File: config.mk
export PLATFORM = asap7
export DESIGN_NAME = dmem_arbiter_flat
export DESIGN_NICKNAME = d
export VERILOG_FILES = /design/src/rtl/dmem_arbiter_pkg.sv /design/src/rtl/dmem_arbiter_if.sv /design/src/rtl/dmem_arbiter_rr_picker.sv /design/src/rtl/dmem_arbiter.sv /design/src/flat_wrapper.sv
export SDC_FILE = /design/constraint.sdc
export NUM_CORES = 1
export LEC_CHECK = 0
export BUFFER_PORTS_ARGS = -buffer_cell BUFx4_ASAP7_75t_R
export CAP_MARGIN = 20
export CORE_UTILIZATION = 36
export CORNER = WC
export CTS_BUF_LIST = BUFx4_ASAP7_75t_R
export DETAILED_ROUTE_END_ITERATION = 6
export PLACE_DENSITY_LB_ADDON = 0.12
export SYNTH_ARGS = -nofsm -noshare
export SYNTH_HDL_FRONTEND = slang
export SYNTH_SLANG_ARGS = --single-unit
File: constraint.sdc
# times in ps, capacitances in fF
create_clock -name i_clk -period 610 [get_ports i_clk]
set_clock_uncertainty 15 [all_clocks]
set_input_delay 122 -clock i_clk [delete_from_list [all_inputs] [get_ports i_clk]]
set_output_delay 122 -clock i_clk [all_outputs]
set_load 0.5 [all_outputs]
File: src/rtl/dmem_arbiter_pkg.sv
// Shared definitions for the data-memory arbiter: FSM encoding, port ids and
// the word-address legality check used at grant time.
package dmem_arbiter_pkg;

  typedef enum logic [1:0] {
    IDLE   = 2'd0,
    ACCESS = 2'd1,
    RESP   = 2'd2
  } state_t;

  localparam logic PORT_LSU = 1'b0;
  localparam logic PORT_DMA = 1'b1;

  // A word access is illegal when misaligned or when its last byte would fall
  // past the end of the memory (legal range 0 .. height-4).
  function automatic logic addr_illegal(input logic [63:0] addr,
                                        input logic [63:0] height);
    return (addr[1:0] != 2'b00) || (addr > height - 64'd4);
  endfunction

endpackage

File: src/rtl/dmem_arbiter_if.sv
// Bundle of requester handshakes and DATA_MEMORY pins around dmem_arbiter.
//
// Handshake: a requester raises req with we/addr/wd and holds all four stable
// until it sees gnt high at a rising edge; that edge latches the request and
// the requester may then drop or change them. Exactly two cycles after the
// grant cycle, done pulses for one cycle with rdata/err valid only during it.
interface dmem_arbiter_if #(
  parameter int DATA_W = 32,
  parameter int ADDR_W = 32
);

  logic              i_req0;
  logic              i_req1;
  logic              i_we0;
  logic              i_we1;
  logic [ADDR_W-1:0] i_addr0;
  logic [ADDR_W-1:0] i_addr1;
  logic [DATA_W-1:0] i_wd0;
  logic [DATA_W-1:0] i_wd1;
  logic              o_gnt0;
  logic              o_gnt1;
  logic              o_done0;
  logic              o_done1;
  logic [DATA_W-1:0] o_rdata0;
  logic [DATA_W-1:0] o_rdata1;
  logic              o_err0;
  logic              o_err1;
  logic [ADDR_W-1:0] o_mem_Addr;
  logic [DATA_W-1:0] o_mem_Wd;
  logic              o_mem_Wen;
  logic              o_mem_Ren;
  logic [DATA_W-1:0] i_mem_Rd;

  modport master (
    output i_req0, i_req1, i_we0, i_we1, i_addr0, i_addr1, i_wd0, i_wd1,
    input  o_gnt0, o_gnt1, o_done0, o_done1, o_rdata0, o_rdata1,
    input  o_err0, o_err1
  );

  modport slave (
    input  i_req0, i_req1, i_we0, i_we1, i_addr0, i_addr1, i_wd0, i_wd1,
    output o_gnt0, o_gnt1, o_done0, o_done1, o_rdata0, o_rdata1,
    output o_err0, o_err1,
    output o_mem_Addr, o_mem_Wd, o_mem_Wen, o_mem_Ren,
    input  i_mem_Rd
  );

  modport memory (
    input  o_mem_Addr, o_mem_Wd, o_mem_Wen, o_mem_Ren,
    output i_mem_Rd
  );

endinterface

File: src/rtl/dmem_arbiter_rr_picker.sv
// Two-requester grant picker returning a one-hot grant {port1, port0}.
// DMEM_ARB_RR_EN selects round-robin (prio names the tie winner); otherwise port 0 wins ties.
module dmem_rr_picker
  import dmem_arbiter_pkg::*;
(
  input  logic       req0,
  input  logic       req1,
`ifdef DMEM_ARB_RR_EN
  input  logic       prio,
`endif
  output logic [1:0] gnt
);

  always_comb begin
    gnt = 2'b00;
`ifdef DMEM_ARB_RR_EN
    if (req0 && req1) begin
      gnt = (prio == PORT_DMA) ? 2'b10 : 2'b01;
    end else if (req0) begin
      gnt = 2'b01;
    end else if (req1) begin
      gnt = 2'b10;
    end
`else
    if (req0) begin
      gnt = 2'b01;
    end else if (req1) begin
      gnt = 2'b10;
    end
`endif
  end

endmodule

File: src/rtl/dmem_arbiter.sv
// Shares one DATA_MEMORY port between the LSU (port 0) and the loader/DMA (port 1):
// IDLE/RESP grant -> ACCESS -> RESP. Round-robin ties when DMEM_ARB_RR_EN is defined.
module dmem_arbiter
  import dmem_arbiter_pkg::*;
#(
  parameter int DATA_W = 32,
  parameter int ADDR_W = 32,
  parameter int HEIGHT = 256
) (
  input  logic         i_clk,
  input  logic         i_rst_n,
  dmem_arbiter_if.slave bus,
  output state_t       dbg_state
);

  state_t            state;
  state_t            state_nxt;

  logic [1:0]        pick;
  logic [1:0]        gnt;
  logic              grant_any;
  logic              grant_id;
  logic              sel_we;
  logic [ADDR_W-1:0] sel_addr;
  logic [DATA_W-1:0] sel_wd;
  logic              sel_err;

  logic              lat_id;
  logic              lat_we;
  logic              lat_err;
  logic [ADDR_W-1:0] mem_addr_q;
  logic [DATA_W-1:0] mem_wd_q;
  logic              mem_wen_q;
  logic              mem_ren_q;
  logic [DATA_W-1:0] rdata_q;
  logic              done0;
  logic              done1;

`ifdef DMEM_ARB_RR_EN
  logic              prio_q;

  dmem_rr_picker u_picker (
    .req0 (bus.i_req0),
    .req1 (bus.i_req1),
    .prio (prio_q),
    .gnt  (pick)
  );
`else
  dmem_rr_picker u_picker (
    .req0 (bus.i_req0),
    .req1 (bus.i_req1),
    .gnt  (pick)
  );
`endif

  // Grants are combinational, so they must also vanish while reset is held.
  always_comb begin
    gnt       = 2'b00;
    if (i_rst_n && (state != ACCESS)) begin
      gnt = pick;
    end
    grant_any = |gnt;
    grant_id  = gnt[1];
    sel_we    = grant_id ? bus.i_we1   : bus.i_we0;
    sel_addr  = grant_id ? bus.i_addr1 : bus.i_addr0;
    sel_wd    = grant_id ? bus.i_wd1   : bus.i_wd0;
    sel_err   = addr_illegal(64'(sel_addr), 64'(HEIGHT));
  end

  always_comb begin
    state_nxt = state;
    case (state)
      IDLE:    if (grant_any) state_nxt = ACCESS;
      ACCESS:  state_nxt = RESP;
      RESP:    state_nxt = grant_any ? ACCESS : IDLE;
      default: state_nxt = IDLE;
    endcase
  end

  always_ff @(posedge i_clk or negedge i_rst_n) begin
    if (!i_rst_n) begin
      state <= IDLE;
    end else begin
      state <= state_nxt;
    end
  end

  // The memory pin registers double as the latched request: loaded at the
  // grant edge, strobes held for the single ACCESS cycle only.
  always_ff @(posedge i_clk or negedge i_rst_n) begin
    if (!i_rst_n) begin
      lat_id     <= PORT_LSU;
      lat_we     <= 1'b0;
      lat_err    <= 1'b0;
      mem_addr_q <= '0;
      mem_wd_q   <= '0;
      mem_wen_q  <= 1'b0;
      mem_ren_q  <= 1'b0;
    end else if (grant_any) begin
      lat_id     <= grant_id;
      lat_we     <= sel_we;
      lat_err    <= sel_err;
      mem_addr_q <= sel_addr;
      mem_wd_q   <= sel_wd;
      mem_wen_q  <= sel_we & ~sel_err;
      mem_ren_q  <= ~sel_we & ~sel_err;
    end else begin
      mem_wen_q  <= 1'b0;
      mem_ren_q  <= 1'b0;
    end
  end

  always_ff @(posedge i_clk or negedge i_rst_n) begin
    if (!i_rst_n) begin
      rdata_q <= '0;
    end else if (state == ACCESS) begin
      rdata_q <= (lat_we || lat_err) ? '0 : bus.i_mem_Rd;
    end
  end

`ifdef DMEM_ARB_RR_EN
  // After any grant the other port owns the next tie.
  always_ff @(posedge i_clk or negedge i_rst_n) begin
    if (!i_rst_n) begin
      prio_q <= PORT_LSU;
    end else if (grant_any) begin
      prio_q <= ~grant_id;
    end
  end
`endif

  always_comb begin
    done0 = (state == RESP) && (lat_id == PORT_LSU);
    done1 = (state == RESP) && (lat_id == PORT_DMA);
  end

  assign bus.o_gnt0     = gnt[0];
  assign bus.o_gnt1     = gnt[1];
  assign bus.o_done0    = done0;
  assign bus.o_done1    = done1;
  assign bus.o_rdata0   = done0 ? rdata_q : '0;
  assign bus.o_rdata1   = done1 ? rdata_q : '0;
  assign bus.o_err0     = done0 & lat_err;
  assign bus.o_err1     = done1 & lat_err;
  assign bus.o_mem_Addr = mem_addr_q;
  assign bus.o_mem_Wd   = mem_wd_q;
  assign bus.o_mem_Wen  = mem_wen_q;
  assign bus.o_mem_Ren  = mem_ren_q;
  assign dbg_state      = state;

endmodule

File: src/flat_wrapper.sv
// flat-port wrapper written by rule: the top's interface ports become plain ports
module dmem_arbiter_flat import dmem_arbiter_pkg::*;
#(
  parameter int DATA_W = 32,
  parameter int ADDR_W = 32,
  parameter int HEIGHT = 256
)
  (i_clk, i_rst_n, dbg_state, bus_i_req0, bus_i_req1, bus_i_we0, bus_i_we1, bus_i_addr0, bus_i_addr1, bus_i_wd0, bus_i_wd1, bus_o_gnt0, bus_o_gnt1, bus_o_done0, bus_o_done1, bus_o_rdata0, bus_o_rdata1, bus_o_err0, bus_o_err1, bus_o_mem_Addr, bus_o_mem_Wd, bus_o_mem_Wen, bus_o_mem_Ren, bus_i_mem_Rd);
  dmem_arbiter_if #(.DATA_W(DATA_W), .ADDR_W(ADDR_W)) bus_i ();
  input  logic i_clk;
  input  logic i_rst_n;
  output state_t dbg_state;
  input wire logic [$bits(bus_i.i_req0)-1:0] bus_i_req0;
  input wire logic [$bits(bus_i.i_req1)-1:0] bus_i_req1;
  input wire logic [$bits(bus_i.i_we0)-1:0] bus_i_we0;
  input wire logic [$bits(bus_i.i_we1)-1:0] bus_i_we1;
  input wire logic [$bits(bus_i.i_addr0)-1:0] bus_i_addr0;
  input wire logic [$bits(bus_i.i_addr1)-1:0] bus_i_addr1;
  input wire logic [$bits(bus_i.i_wd0)-1:0] bus_i_wd0;
  input wire logic [$bits(bus_i.i_wd1)-1:0] bus_i_wd1;
  output wire logic [$bits(bus_i.o_gnt0)-1:0] bus_o_gnt0;
  output wire logic [$bits(bus_i.o_gnt1)-1:0] bus_o_gnt1;
  output wire logic [$bits(bus_i.o_done0)-1:0] bus_o_done0;
  output wire logic [$bits(bus_i.o_done1)-1:0] bus_o_done1;
  output wire logic [$bits(bus_i.o_rdata0)-1:0] bus_o_rdata0;
  output wire logic [$bits(bus_i.o_rdata1)-1:0] bus_o_rdata1;
  output wire logic [$bits(bus_i.o_err0)-1:0] bus_o_err0;
  output wire logic [$bits(bus_i.o_err1)-1:0] bus_o_err1;
  output wire logic [$bits(bus_i.o_mem_Addr)-1:0] bus_o_mem_Addr;
  output wire logic [$bits(bus_i.o_mem_Wd)-1:0] bus_o_mem_Wd;
  output wire logic [$bits(bus_i.o_mem_Wen)-1:0] bus_o_mem_Wen;
  output wire logic [$bits(bus_i.o_mem_Ren)-1:0] bus_o_mem_Ren;
  input wire logic [$bits(bus_i.i_mem_Rd)-1:0] bus_i_mem_Rd;
  assign bus_i.i_req0 = bus_i_req0;
  assign bus_i.i_req1 = bus_i_req1;
  assign bus_i.i_we0 = bus_i_we0;
  assign bus_i.i_we1 = bus_i_we1;
  assign bus_i.i_addr0 = bus_i_addr0;
  assign bus_i.i_addr1 = bus_i_addr1;
  assign bus_i.i_wd0 = bus_i_wd0;
  assign bus_i.i_wd1 = bus_i_wd1;
  assign bus_o_gnt0 = bus_i.o_gnt0;
  assign bus_o_gnt1 = bus_i.o_gnt1;
  assign bus_o_done0 = bus_i.o_done0;
  assign bus_o_done1 = bus_i.o_done1;
  assign bus_o_rdata0 = bus_i.o_rdata0;
  assign bus_o_rdata1 = bus_i.o_rdata1;
  assign bus_o_err0 = bus_i.o_err0;
  assign bus_o_err1 = bus_i.o_err1;
  assign bus_o_mem_Addr = bus_i.o_mem_Addr;
  assign bus_o_mem_Wd = bus_i.o_mem_Wd;
  assign bus_o_mem_Wen = bus_i.o_mem_Wen;
  assign bus_o_mem_Ren = bus_i.o_mem_Ren;
  assign bus_i.i_mem_Rd = bus_i_mem_Rd;
  dmem_arbiter #(.DATA_W(DATA_W), .ADDR_W(ADDR_W), .HEIGHT(HEIGHT)) u_core (.i_clk(i_clk), .i_rst_n(i_rst_n), .bus(bus_i), .dbg_state(dbg_state));
endmodule
==> results of run 1 <==
-- where the power goes --
| part | switching, mW | total [mW] | internal (mW) |
|---|---|---|---|
| combinational | 0.0564 | 0.145 | 0.0877 |
| clock | 0.0544 | 0.0820 | 0.0276 |
| sequential | 0.0143 | 0.163 | 0.149 |
| total | 0.125 | 0.391 | 0.264 |
-- flip-flops by register name (all words and copies together) (netlist names) --
signal and cells:
u_core.bus.o_mem_Addr 32, u_core.lat_we 1, u_core.lat_err 1, u_core.bus.o_mem_Wen 1, u_core.bus.o_mem_Ren 1, u_core.bus.o_mem_Wd 32, u_core.dbg_state 2, u_core.rdata_q 32
u_core.lat_id 1
-- cells by family (layout without fill, tap and decap cells) --
family | count (synthesis) | in the layout | share of synthesized area
compound gates | 180 | 180 | 0.217
flops | 103 | 103 | 0.459
buf+inv | 154 | 444 | 0.0970
other cells | 1 | 103 | 0.000514
simple gates | 217 | 217 | 0.226
-- layer usage --
layer	global-route usage	share of wire
M5	0.0474	0.077
M6	0	0
M2	0.202	0.37
M3	0.163	0.43
M4	0.0528	0.13
M7	0	0
-- final timing paths --
| check | cells past startpoint | end | slack, ps |
|---|---|---|---|
| setup / recovery | 5 | bus_o_rdata0[3] | 43 |
| hold / removal | 2 | u_core.bus.o_mem_Wd[14] | 21 |
| setup reg to reg | 6 | u_core.bus.o_mem_Wen | 98 |
| hold reg to reg | 1 | u_core.lat_id | 72 |
| max in group asynchronous | 4 | u_core.lat_id | 408 |
| min in group i_clk | 2 | u_core.rdata_q[5] | 40 |
-- placed cells by master, fill, tap and decap left out --
cell type     synthesis  layout
INVx1               104     104
AOI21x1               1       1
BUFx5                 0       3
CKINVDCx5p33          0       1
AOI221x1              1       1
OA21x2               67      67
BUFx2                46      10
OR5x1                 4       4
TIEHIx1               1     103
BUFx4                 0     313
AOI22x1               2       2
AND3x1               62      62
INVx6                 0       1
BUFx24                0       2
INVx5                 0       1
OR4x1                10      10
BUFx3                 1       2
BUFx6f                1       2
INVx2                 2       3
INVx3                 0       2
AO22x1               32      32
OR3x1                10      10
NOR2x1               66      66
NAND2x1              62      62
DFFASRHQNx1         103     103
AND2x2                3       3
AO21x1               74      74
OAI21x1               3       3
-- layout make-up --
class,instances,area share
well taps,112,0.0263
clock buffers,10,0.00821
repair buffers,322,0.268
tie cells,103,0.0362
clock inverters,6,0.00598
inverters,106,0.0375
multi-input cells,397,0.303
flip-flops and latches,103,0.314
-- repair_timing --
action,in CTS,in global routing
setup buffers,0,1
hold endpoints to repair,0,0
setup endpoints to repair,0,50
-- through the flow --
step	hold slack (ps)	area [um^2]	cells	power, mW
floorplan	69.4	89.5	757	0.241
CTS	37.3	123	1156	0.393
detailed placement	74.2	122	1140	0.312
global route	12.6	124	1159	0.407
global placement	72.7	122	1140	0.312
finish	21.3	124	1159	0.391
-- worst max-delay path, stage by stage (launching register included) --
cell and delay [ps]:
DFFASRHQNx1 106, INVx2 28, OR3x1 29, BUFx5 70, NOR2x1 35, BUFx4 46
==> reports/qor.yml, run 1 <==
die_x_um: 17.4
hold_viol_final: 0
fmaxAchievable_mhz: 1760
synthToLayoutAreaGrowth_pct: 46.1
worstHoldPathType: "in2async"
m2_length_um: 869
cts_max_level: 3
final_max_slew_viol_count: 0
wirelength_um: 2360
std_cell_rows: 56
clock-sinks: 103
nNetsFinal: 1208
cts_tree: "built"
setup_ws_ps: 42.8
endpoint_kind: "primary output"
dp_hpwl_um: 1840
seqCellArea_um2: 39.0
synthFlopType: "DFFASRHQNx1"
crit_type: "reg2out"
syn_area_um2: 85.1
yosysMostFrequentCell: "INVx1"
crit_start: "u_core.dbg_state[0]"
clockRootBuffer: "BUFx4"
critPathLaunchType: "register"
synthTopCellsByCount: "104 x INVx1, 103 x DFFASRHQNx1, 74 x AO21x1, 67 x OA21x2, 66 x NOR2x1"
cts.clk_slew.worst_paths_ps: 46
synth_seq_cells: 103
via_per_inst: 6.21
p_leak_nw: 1450
ant_nets: 0
cts_resized: 0
wire_per_inst_um: 2.04
pin_count: 304
cp.arrival_ps: 430
yosysTopAreaCellShare: 0.459
worstReg2RegStart: "u_core.dbg_state[1]"
final.min_clock_period_ps: 567
ys_warn_count: 1
fillers: 1341
core_um2: 232
setup-violations-final: 0
synthDistinctLibCells: 21
place_ws_ps: 90.3
m4_length_um: 305
firstDrtPassIters: 4
cts_hold_buf: 0
rsz0062_at_grt: "false"
utilization: 0.536
tns_ps: 0
slew_headroom: 0.344
cts_buffers: 9
crit_required_ps: 473
grt_pass1_wl_um: 3600
synth.area.top_cells: "DFFASRHQNx1 46%, OA21x2 8.0%, AO21x1 7.6%"
grt_pass1_vias: 6912
clk_latency_ps: 97
grt.total_usage: 0.0933
multi_input_area_um2: 37.7
crit_fanout: 34
grt_max_degree: 104
die-area_um2: 302
die_height_um: 17.4
grt_remaining_overflow: 0
drc: 0
initial_core_util: 0.367
status: "finished, final reports clean"
synth_top_area_cell: "DFFASRHQNx1"
place_congestion: 0.557
port_buffers: 303
wl_m3_um: 1010
drive_above_1_share: 0.392
power.density_mw_per_mm2: 3140
worst_slew_pin_slew_ps: 210
async_reset_ff_frac: 1.00
drtIter0Drc: 98
ir_worst_vdd_mv: 0.957
syn_area_per_cell_um2: 0.130
clockBufferDepth: 2
finalCritPeriodShare: 0.930
antennaDiodeCount: 0
ys_seq_area_frac: 0.459
cap_violations: 0
syn-instance-count: 655
vias: 7197
Note: power is estimated with default switching activity, not from simulation.
==> run 2, diff against run 1 <==
--- a/config.mk
+++ b/config.mk
@@ -11,7 +11,9 @@
 export CORNER = WC
 export CTS_BUF_LIST = BUFx4_ASAP7_75t_R
 export DETAILED_ROUTE_END_ITERATION = 6
+export HOLD_SLACK_MARGIN = 2.0
 export PLACE_DENSITY_LB_ADDON = 0.12
+export REMOVE_ABC_BUFFERS = 1
 export SYNTH_ARGS = -nofsm -noshare
 export SYNTH_HDL_FRONTEND = slang
 export SYNTH_SLANG_ARGS = --single-unit
==> reports/qor.yml, run 2 (same netlist as run 1, synthesis figures left out) <==
status: "finished, final reports clean"  # unchanged
antennaDiodeCount: 0  # unchanged
critPathBufInv: 3  # unchanged
wl_m3_um: 1010  # about the same
wirelength_um: 2340  # was 2360 um
firstDrtPassIters: 3  # was 4
fmaxAchievable_mhz: 1730  # was 1760 MHz
layout_common_cells: "314 x BUFx4, 104 x INVx1, 103 x DFFASRHQNx1, 103 x TIEHIx1, 74 x AO21x1"  # was 313 x BUFx4, 104 x INVx1, 103 x DFFASRHQNx1, 103 x TIEHIx1, 74 x AO21x1
place_congestion: 0.542  # was 0.557
drive_above_1_share: 0.391  # was 0.392
grt_pass1_vias: 6758  # was 6912
grt_max_degree: 69  # was 104
die_x_um: 17.4  # unchanged
die-area_um2: 302  # unchanged
clockRootBuffer: "BUFx4"  # unchanged
p_leak_nw: 1430  # was 1450 nW
core_um2: 232  # unchanged
critPathSlowestCell: "DFFASRHQNx1"  # unchanged
path_cells: "INVx2 > OR3x1 > BUFx5 > NOR2x1 > BUFx4"  # unchanged
drc: 0  # unchanged
power.density_mw_per_mm2: 3150  # was 3140 mW/mm^2
cts.clk_slew.worst_paths_ps: 46  # about the same
via_per_inst: 6.27  # was 6.21
finalCritPeriodShare: 0.946  # was 0.930
initial_core_util: 0.367  # unchanged
clock-sinks: 103  # unchanged
worst_slew_pin_slew_ps: 274  # was 210 ps
vias: 7248  # was 7197
cpPeakStageDelay_ps: 113  # was 106 ps
hold_slack_ps: 42.8  # was 21.3 ps
critPathLaunchType: "register"  # unchanged
ir_worst_vdd_mv: 1.24  # was 0.957 mV
cts_max_level: 3  # unchanged
m2_length_um: 824  # was 869 um
drtIter0Drc: 157  # was 98
crit_required_ps: 473  # about the same
cts_tree: "built"  # unchanged
slew_headroom: 0.144  # was 0.344
hold_viol_final: 0  # unchanged
cap_violations: 0  # unchanged
ant_nets: 0  # unchanged
final_max_slew_viol_count: 0  # unchanged
setup-violations-final: 0  # unchanged
crit_fanout: 34  # unchanged
grt_remaining_overflow: 0  # unchanged
dp_hpwl_um: 1790  # was 1840 um
grt_pass1_wl_um: 3560  # was 3600 um
cp.arrival_ps: 440  # was 430 ps
m4_length_um: 281  # was 305 um
die_height_um: 17.4  # unchanged
final_common_cell: "BUFx4"  # unchanged
tns_ps: 0  # unchanged
clk_latency_ps: 96  # was 97 ps
endpoint_kind: "primary output"  # unchanged
nNetsFinal: 1205  # was 1208
worstHoldPathType: "in2reg"  # was in2async
std_cell_rows: 56  # unchanged
synthToLayoutAreaGrowth_pct: 44.9  # was 46.1%
cts_buffers: 9  # unchanged
final.min_clock_period_ps: 577  # was 567 ps
wire_per_inst_um: 2.03  # was 2.04 um
clockBufferDepth: 2  # unchanged
pin_count: 304  # unchanged
crit_type: "reg2out"  # unchanged
total_power_mw: 0.388  # was 0.391 mW
port_buffers: 303  # unchanged
r2r_slack_ps: 127  # was 98 ps
rsz0062_at_grt: "false"  # unchanged
critPathTopFamily: "buffers and inverters"  # unchanged
grt.total_usage: 0.0930  # was 0.0933
[run 2: changes by cell type in the layout (fill, tap and decap cells not counted), sizes merged]
cell,change
BUF,-2
CKINVDC,-1
[run 2: final cells by class]
| cell class | instances | area, um^2 |
|---|---|---|
| timing repair buffer | 319 | 32.5 |
| fill | 1304 | 109 |
| clock buffer | 11 | 1.12 |
| multi-input combinational | 397 | 37.7 |
| inverter | 106 | 4.67 |
| sequential | 103 | 39.0 |
| tap | 112 | 3.27 |
| clock inverter | 5 | 0.423 |
| tie | 103 | 4.51 |
[run 2: path summary, 6_finish.rpt]
path,depth (start not counted),endpoint,start
min reg2reg,1,u_core.lat_id,u_core.lat_id
max,5,bus_o_rdata0[7],u_core.dbg_state[0]
max in group asynchronous,3,u_core.rdata_q[6],i_rst_n
max reg2reg,6,u_core.bus.o_mem_Wd[21],u_core.dbg_state[1]
min,2,u_core.rdata_q[1],bus_i_mem_Rd[1]
min in group asynchronous,2,u_core.bus.o_mem_Wd[19],i_rst_n
[run 2: report_power, final]
| part | switching, mW | leakage, nW | internal (mW) |
|---|---|---|---|
| Sequential | 0.0138 | 243 | 0.149 |
| Clock | 0.0527 | 24.9 | 0.0287 |
| Combinational | 0.0561 | 1160 | 0.0867 |
[run 2: worst register-to-register path, stage delays in order (launching register included)]
cell         delay (ps)
DFFASRHQNx1         121
INVx2                33
OA21x2               52
BUFx5                93
AND3x1               82
AO21x1               27
OA21x2               33
[run 2: routing by layer]
| layer | vias up | global-route usage |
|---|---|---|
| M7 | - | 0 |
| M3 | 526 | 0.164 |
| M5 | 4 | 0.0549 |
| M1 | 2798 | - |
| M4 | 185 | 0.0480 |
| M2 | 3733 | 0.197 |
| M6 | 2 | 0 |
[run 2: timing repair]
| action | CTS | global route |
|---|---|---|
| gates resized for setup | 1 | 0 |
| cloned | 0 | 0 |
| endpoints found under the setup margin | 21 | 16 |
| hold buffers | 0 | 0 |
| setup buffers | 0 | 2 |
[run 2: metrics by stage]
stage / util / std cells / instance area, um^2 / setup slack, ps
after floorplan: - / 709 / 85.9 / -462
after global placement: 0.524 / 1138 / 122 / 104
after detailed placement: 0.524 / 1138 / 122 / 105
after CTS: 0.531 / 1154 / 123 / 15.9
after global routing: 0.532 / 1156 / 123 / 14.0
final: 0.532 / 1156 / 123 / 32.7
==> run 3, diff against run 2 <==
--- a/config.mk
+++ b/config.mk
@@ -7,7 +7,7 @@
 export LEC_CHECK = 0
 export BUFFER_PORTS_ARGS = -buffer_cell BUFx4_ASAP7_75t_R
 export CAP_MARGIN = 20
-export CORE_UTILIZATION = 36
+export CORE_UTILIZATION = 45
 export CORNER = WC
 export CTS_BUF_LIST = BUFx4_ASAP7_75t_R
 export DETAILED_ROUTE_END_ITERATION = 6
==> reports/qor.yml, run 3 (same netlist as run 1, synthesis figures left out) <==
critPathTopFamily: "buffers and inverters"  # unchanged
layout_common_cells: "312 x BUFx4, 104 x INVx1, 103 x DFFASRHQNx1, 103 x TIEHIx1, 74 x AO21x1"  # was 314 x BUFx4, 104 x INVx1, 103 x DFFASRHQNx1, 103 x TIEHIx1, 74 x AO21x1
firstDrtPassIters: 4  # was 3
grt.total_usage: 0.110  # was 0.0930
cp.depth: 5  # unchanged
cts_max_level: 3  # unchanged
antennaDiodeCount: 0  # unchanged
crit_fanout: 34  # unchanged
clk_latency_ps: 98  # was 96 ps
whs_path_depth: 2  # unchanged
power.density_mw_per_mm2: 3150  # about the same
place_ws_ps: 106  # was 105 ps
p_seq_frac: 0.422  # was 0.419
cts_tree: "built"  # unchanged
r2r_slack_ps: 120  # was 127 ps
cts_buffers: 9  # unchanged
die_x_um: 15.7  # was 17.4 um
path_cells: "INVx2 > OR3x1 > BUFx5 > NOR2x1 > BUFx4"  # unchanged
fmaxAchievable_mhz: 1700  # was 1730 MHz
cts.clk_slew.worst_paths_ps: 48  # was 46 ps
ir_worst_vdd_mv: 1.28  # was 1.24 mV
synthToLayoutAreaGrowth_pct: 44.3  # was 44.9%
finalCritPeriodShare: 0.964  # was 0.946
clockRootBuffer: "BUFx4"  # unchanged
setup_ws_ps: 21.9  # was 32.7 ps
cts_hold_buf: 0  # unchanged
grt_pass1_vias: 6884  # was 6758
endpoint_kind: "primary output"  # unchanged
critPathSlowestCell: "DFFASRHQNx1"  # unchanged
grt_pass1_wl_um: 3470  # was 3560 um
hold_viol_final: 0  # unchanged
min_to: "u_core.rdata_q[11]"  # was u_core.rdata_q[1]
crit_required_ps: 473  # about the same
pin_count: 304  # unchanged
drtIter0Drc: 150  # was 157
initial_core_util: 0.459  # was 0.367
setup-violations-final: 0  # unchanged
r2r-end: "u_core.bus.o_mem_Wd[27]"  # was u_core.bus.o_mem_Wd[21]
drive_above_1_share: 0.389  # was 0.391
fillers: 1079  # was 1304
switching_share: 0.321  # was 0.316
layout.cells.non_filler: 1141  # was 1156
port_buffers: 303  # unchanged
drc: 0  # unchanged
p_switching_mw: 0.124  # was 0.123 mW
slew_headroom: 0.161  # was 0.144
cts_resized: 3  # was 1
dp_hpwl_um: 1740  # was 1790 um
rsz0062_at_grt: "false"  # unchanged
wire_per_inst_um: 1.98  # was 2.03 um
p_comb_frac: 0.372  # was 0.371
status: "finished, final reports clean"  # unchanged
critPathLaunchType: "register"  # unchanged
cap_violations: 0  # unchanged
min_from: "bus_i_mem_Rd[11]"  # was bus_i_mem_Rd[1]
worstReg2RegStart: "u_core.dbg_state[1]"  # unchanged
worstHoldPathType: "in2reg"  # unchanged
final_max_slew_viol_count: 0  # unchanged
rr_worst_depth: 6  # unchanged
final_common_cell: "BUFx4"  # unchanged
crit_type: "reg2out"  # unchanged
nNetsFinal: 1202  # was 1205
final.min_clock_period_ps: 588  # was 577 ps
die-area_um2: 248  # was 302 um^2
cts_setup_buffers: 0  # unchanged
worst_slew_pin_slew_ps: 268  # was 274 ps
core_um2: 185  # was 232 um^2
tns_ps: 0  # unchanged
post-place-cells: 1125  # was 1138
cp.arrival_ps: 451  # was 440 ps
wirelength_um: 2260  # was 2340 um
std_cell_rows: 50  # was 56
ant_nets: 0  # unchanged
die_height_um: 15.7  # was 17.4 um
p_int_mw: 0.261  # was 0.264 mW
clockBufferDepth: 2  # unchanged
grt_max_degree: 70  # was 69
p_leak_nw: 1430  # about the same
cpPeakStageDelay_ps: 119  # was 113 ps
clock-sinks: 103  # unchanged
p_clk_frac: 0.207  # was 0.210
via_per_inst: 6.43  # was 6.27
critPathBufInv: 3  # unchanged
grt_remaining_overflow: 0  # unchanged
vias: 7338  # was 7248
place_congestion: 0.568  # was 0.542
==> run 3: cell types whose count changed in the layout (fill, tap and decap cells not counted), sizes merged <==
cell,previous run,this run
BUF,330,325
INV,111,113
==> run 3: metal layers <==
metal  part of all wire  routed length [um]  vias to the layer above  GRT usage
M4                 0.14                 318                      182     0.0557
M7                    0                   0                        -          0
M2                 0.34                 774                     3810      0.239
M3                 0.42                 945                      554      0.190
M6                    0                   0                        0          0
M1                    -                   -                     2792          -
M5                0.098                 221                        0     0.0642
==> run 3: how the worst max path moves through the flow <==
stage | from | to
after global routing | u_core.dbg_state[0] | bus_o_rdata1[18]
after detailed placement | i_rst_n | u_core.bus.o_mem_Ren
final | u_core.dbg_state[0] | bus_o_rdata1[18]
after CTS | u_core.dbg_state[0] | bus_o_rdata0[6]
after global placement | i_rst_n | u_core.bus.o_mem_Ren
after floorplan | bus_i_req0 | u_core.lat_err
==> run 3: power groups by stage <==
stage | logic (mW) | clock network, mW | registers, mW
after global routing | 0.151 | 0.0858 | 0.164
final | 0.144 | 0.0799 | 0.163
after detailed placement | 0.144 | 0 | 0.167
after floorplan | 0.0768 | 0 | 0.165
after CTS | 0.145 | 0.0810 | 0.163
after global placement | 0.143 | 0 | 0.167
==> run 3: cell type report <==
type	count	area (um^2)	share of cell area
inverter	106	4.67	0.0380
multi-input combinational	397	37.7	0.307
clock buffer	9	0.919	0.00748
timing repair buffer	316	32.4	0.264
tap	100	2.92	0.0238
sequential	103	39.0	0.318
clock inverter	7	0.598	0.00487
tie	103	4.51	0.0367
==> run 3: metrics by stage <==
step                       util  cell area [um^2]  total power, mW  hold WS (ps)
after global routing      0.663               123            0.402          34.4
after global placement    0.654               121            0.310          73.9
after floorplan               -              85.9            0.242          69.4
final                     0.663               123            0.387          42.9
after detailed placement  0.654               121            0.311          74.7
after CTS                 0.663               123            0.389          38.1
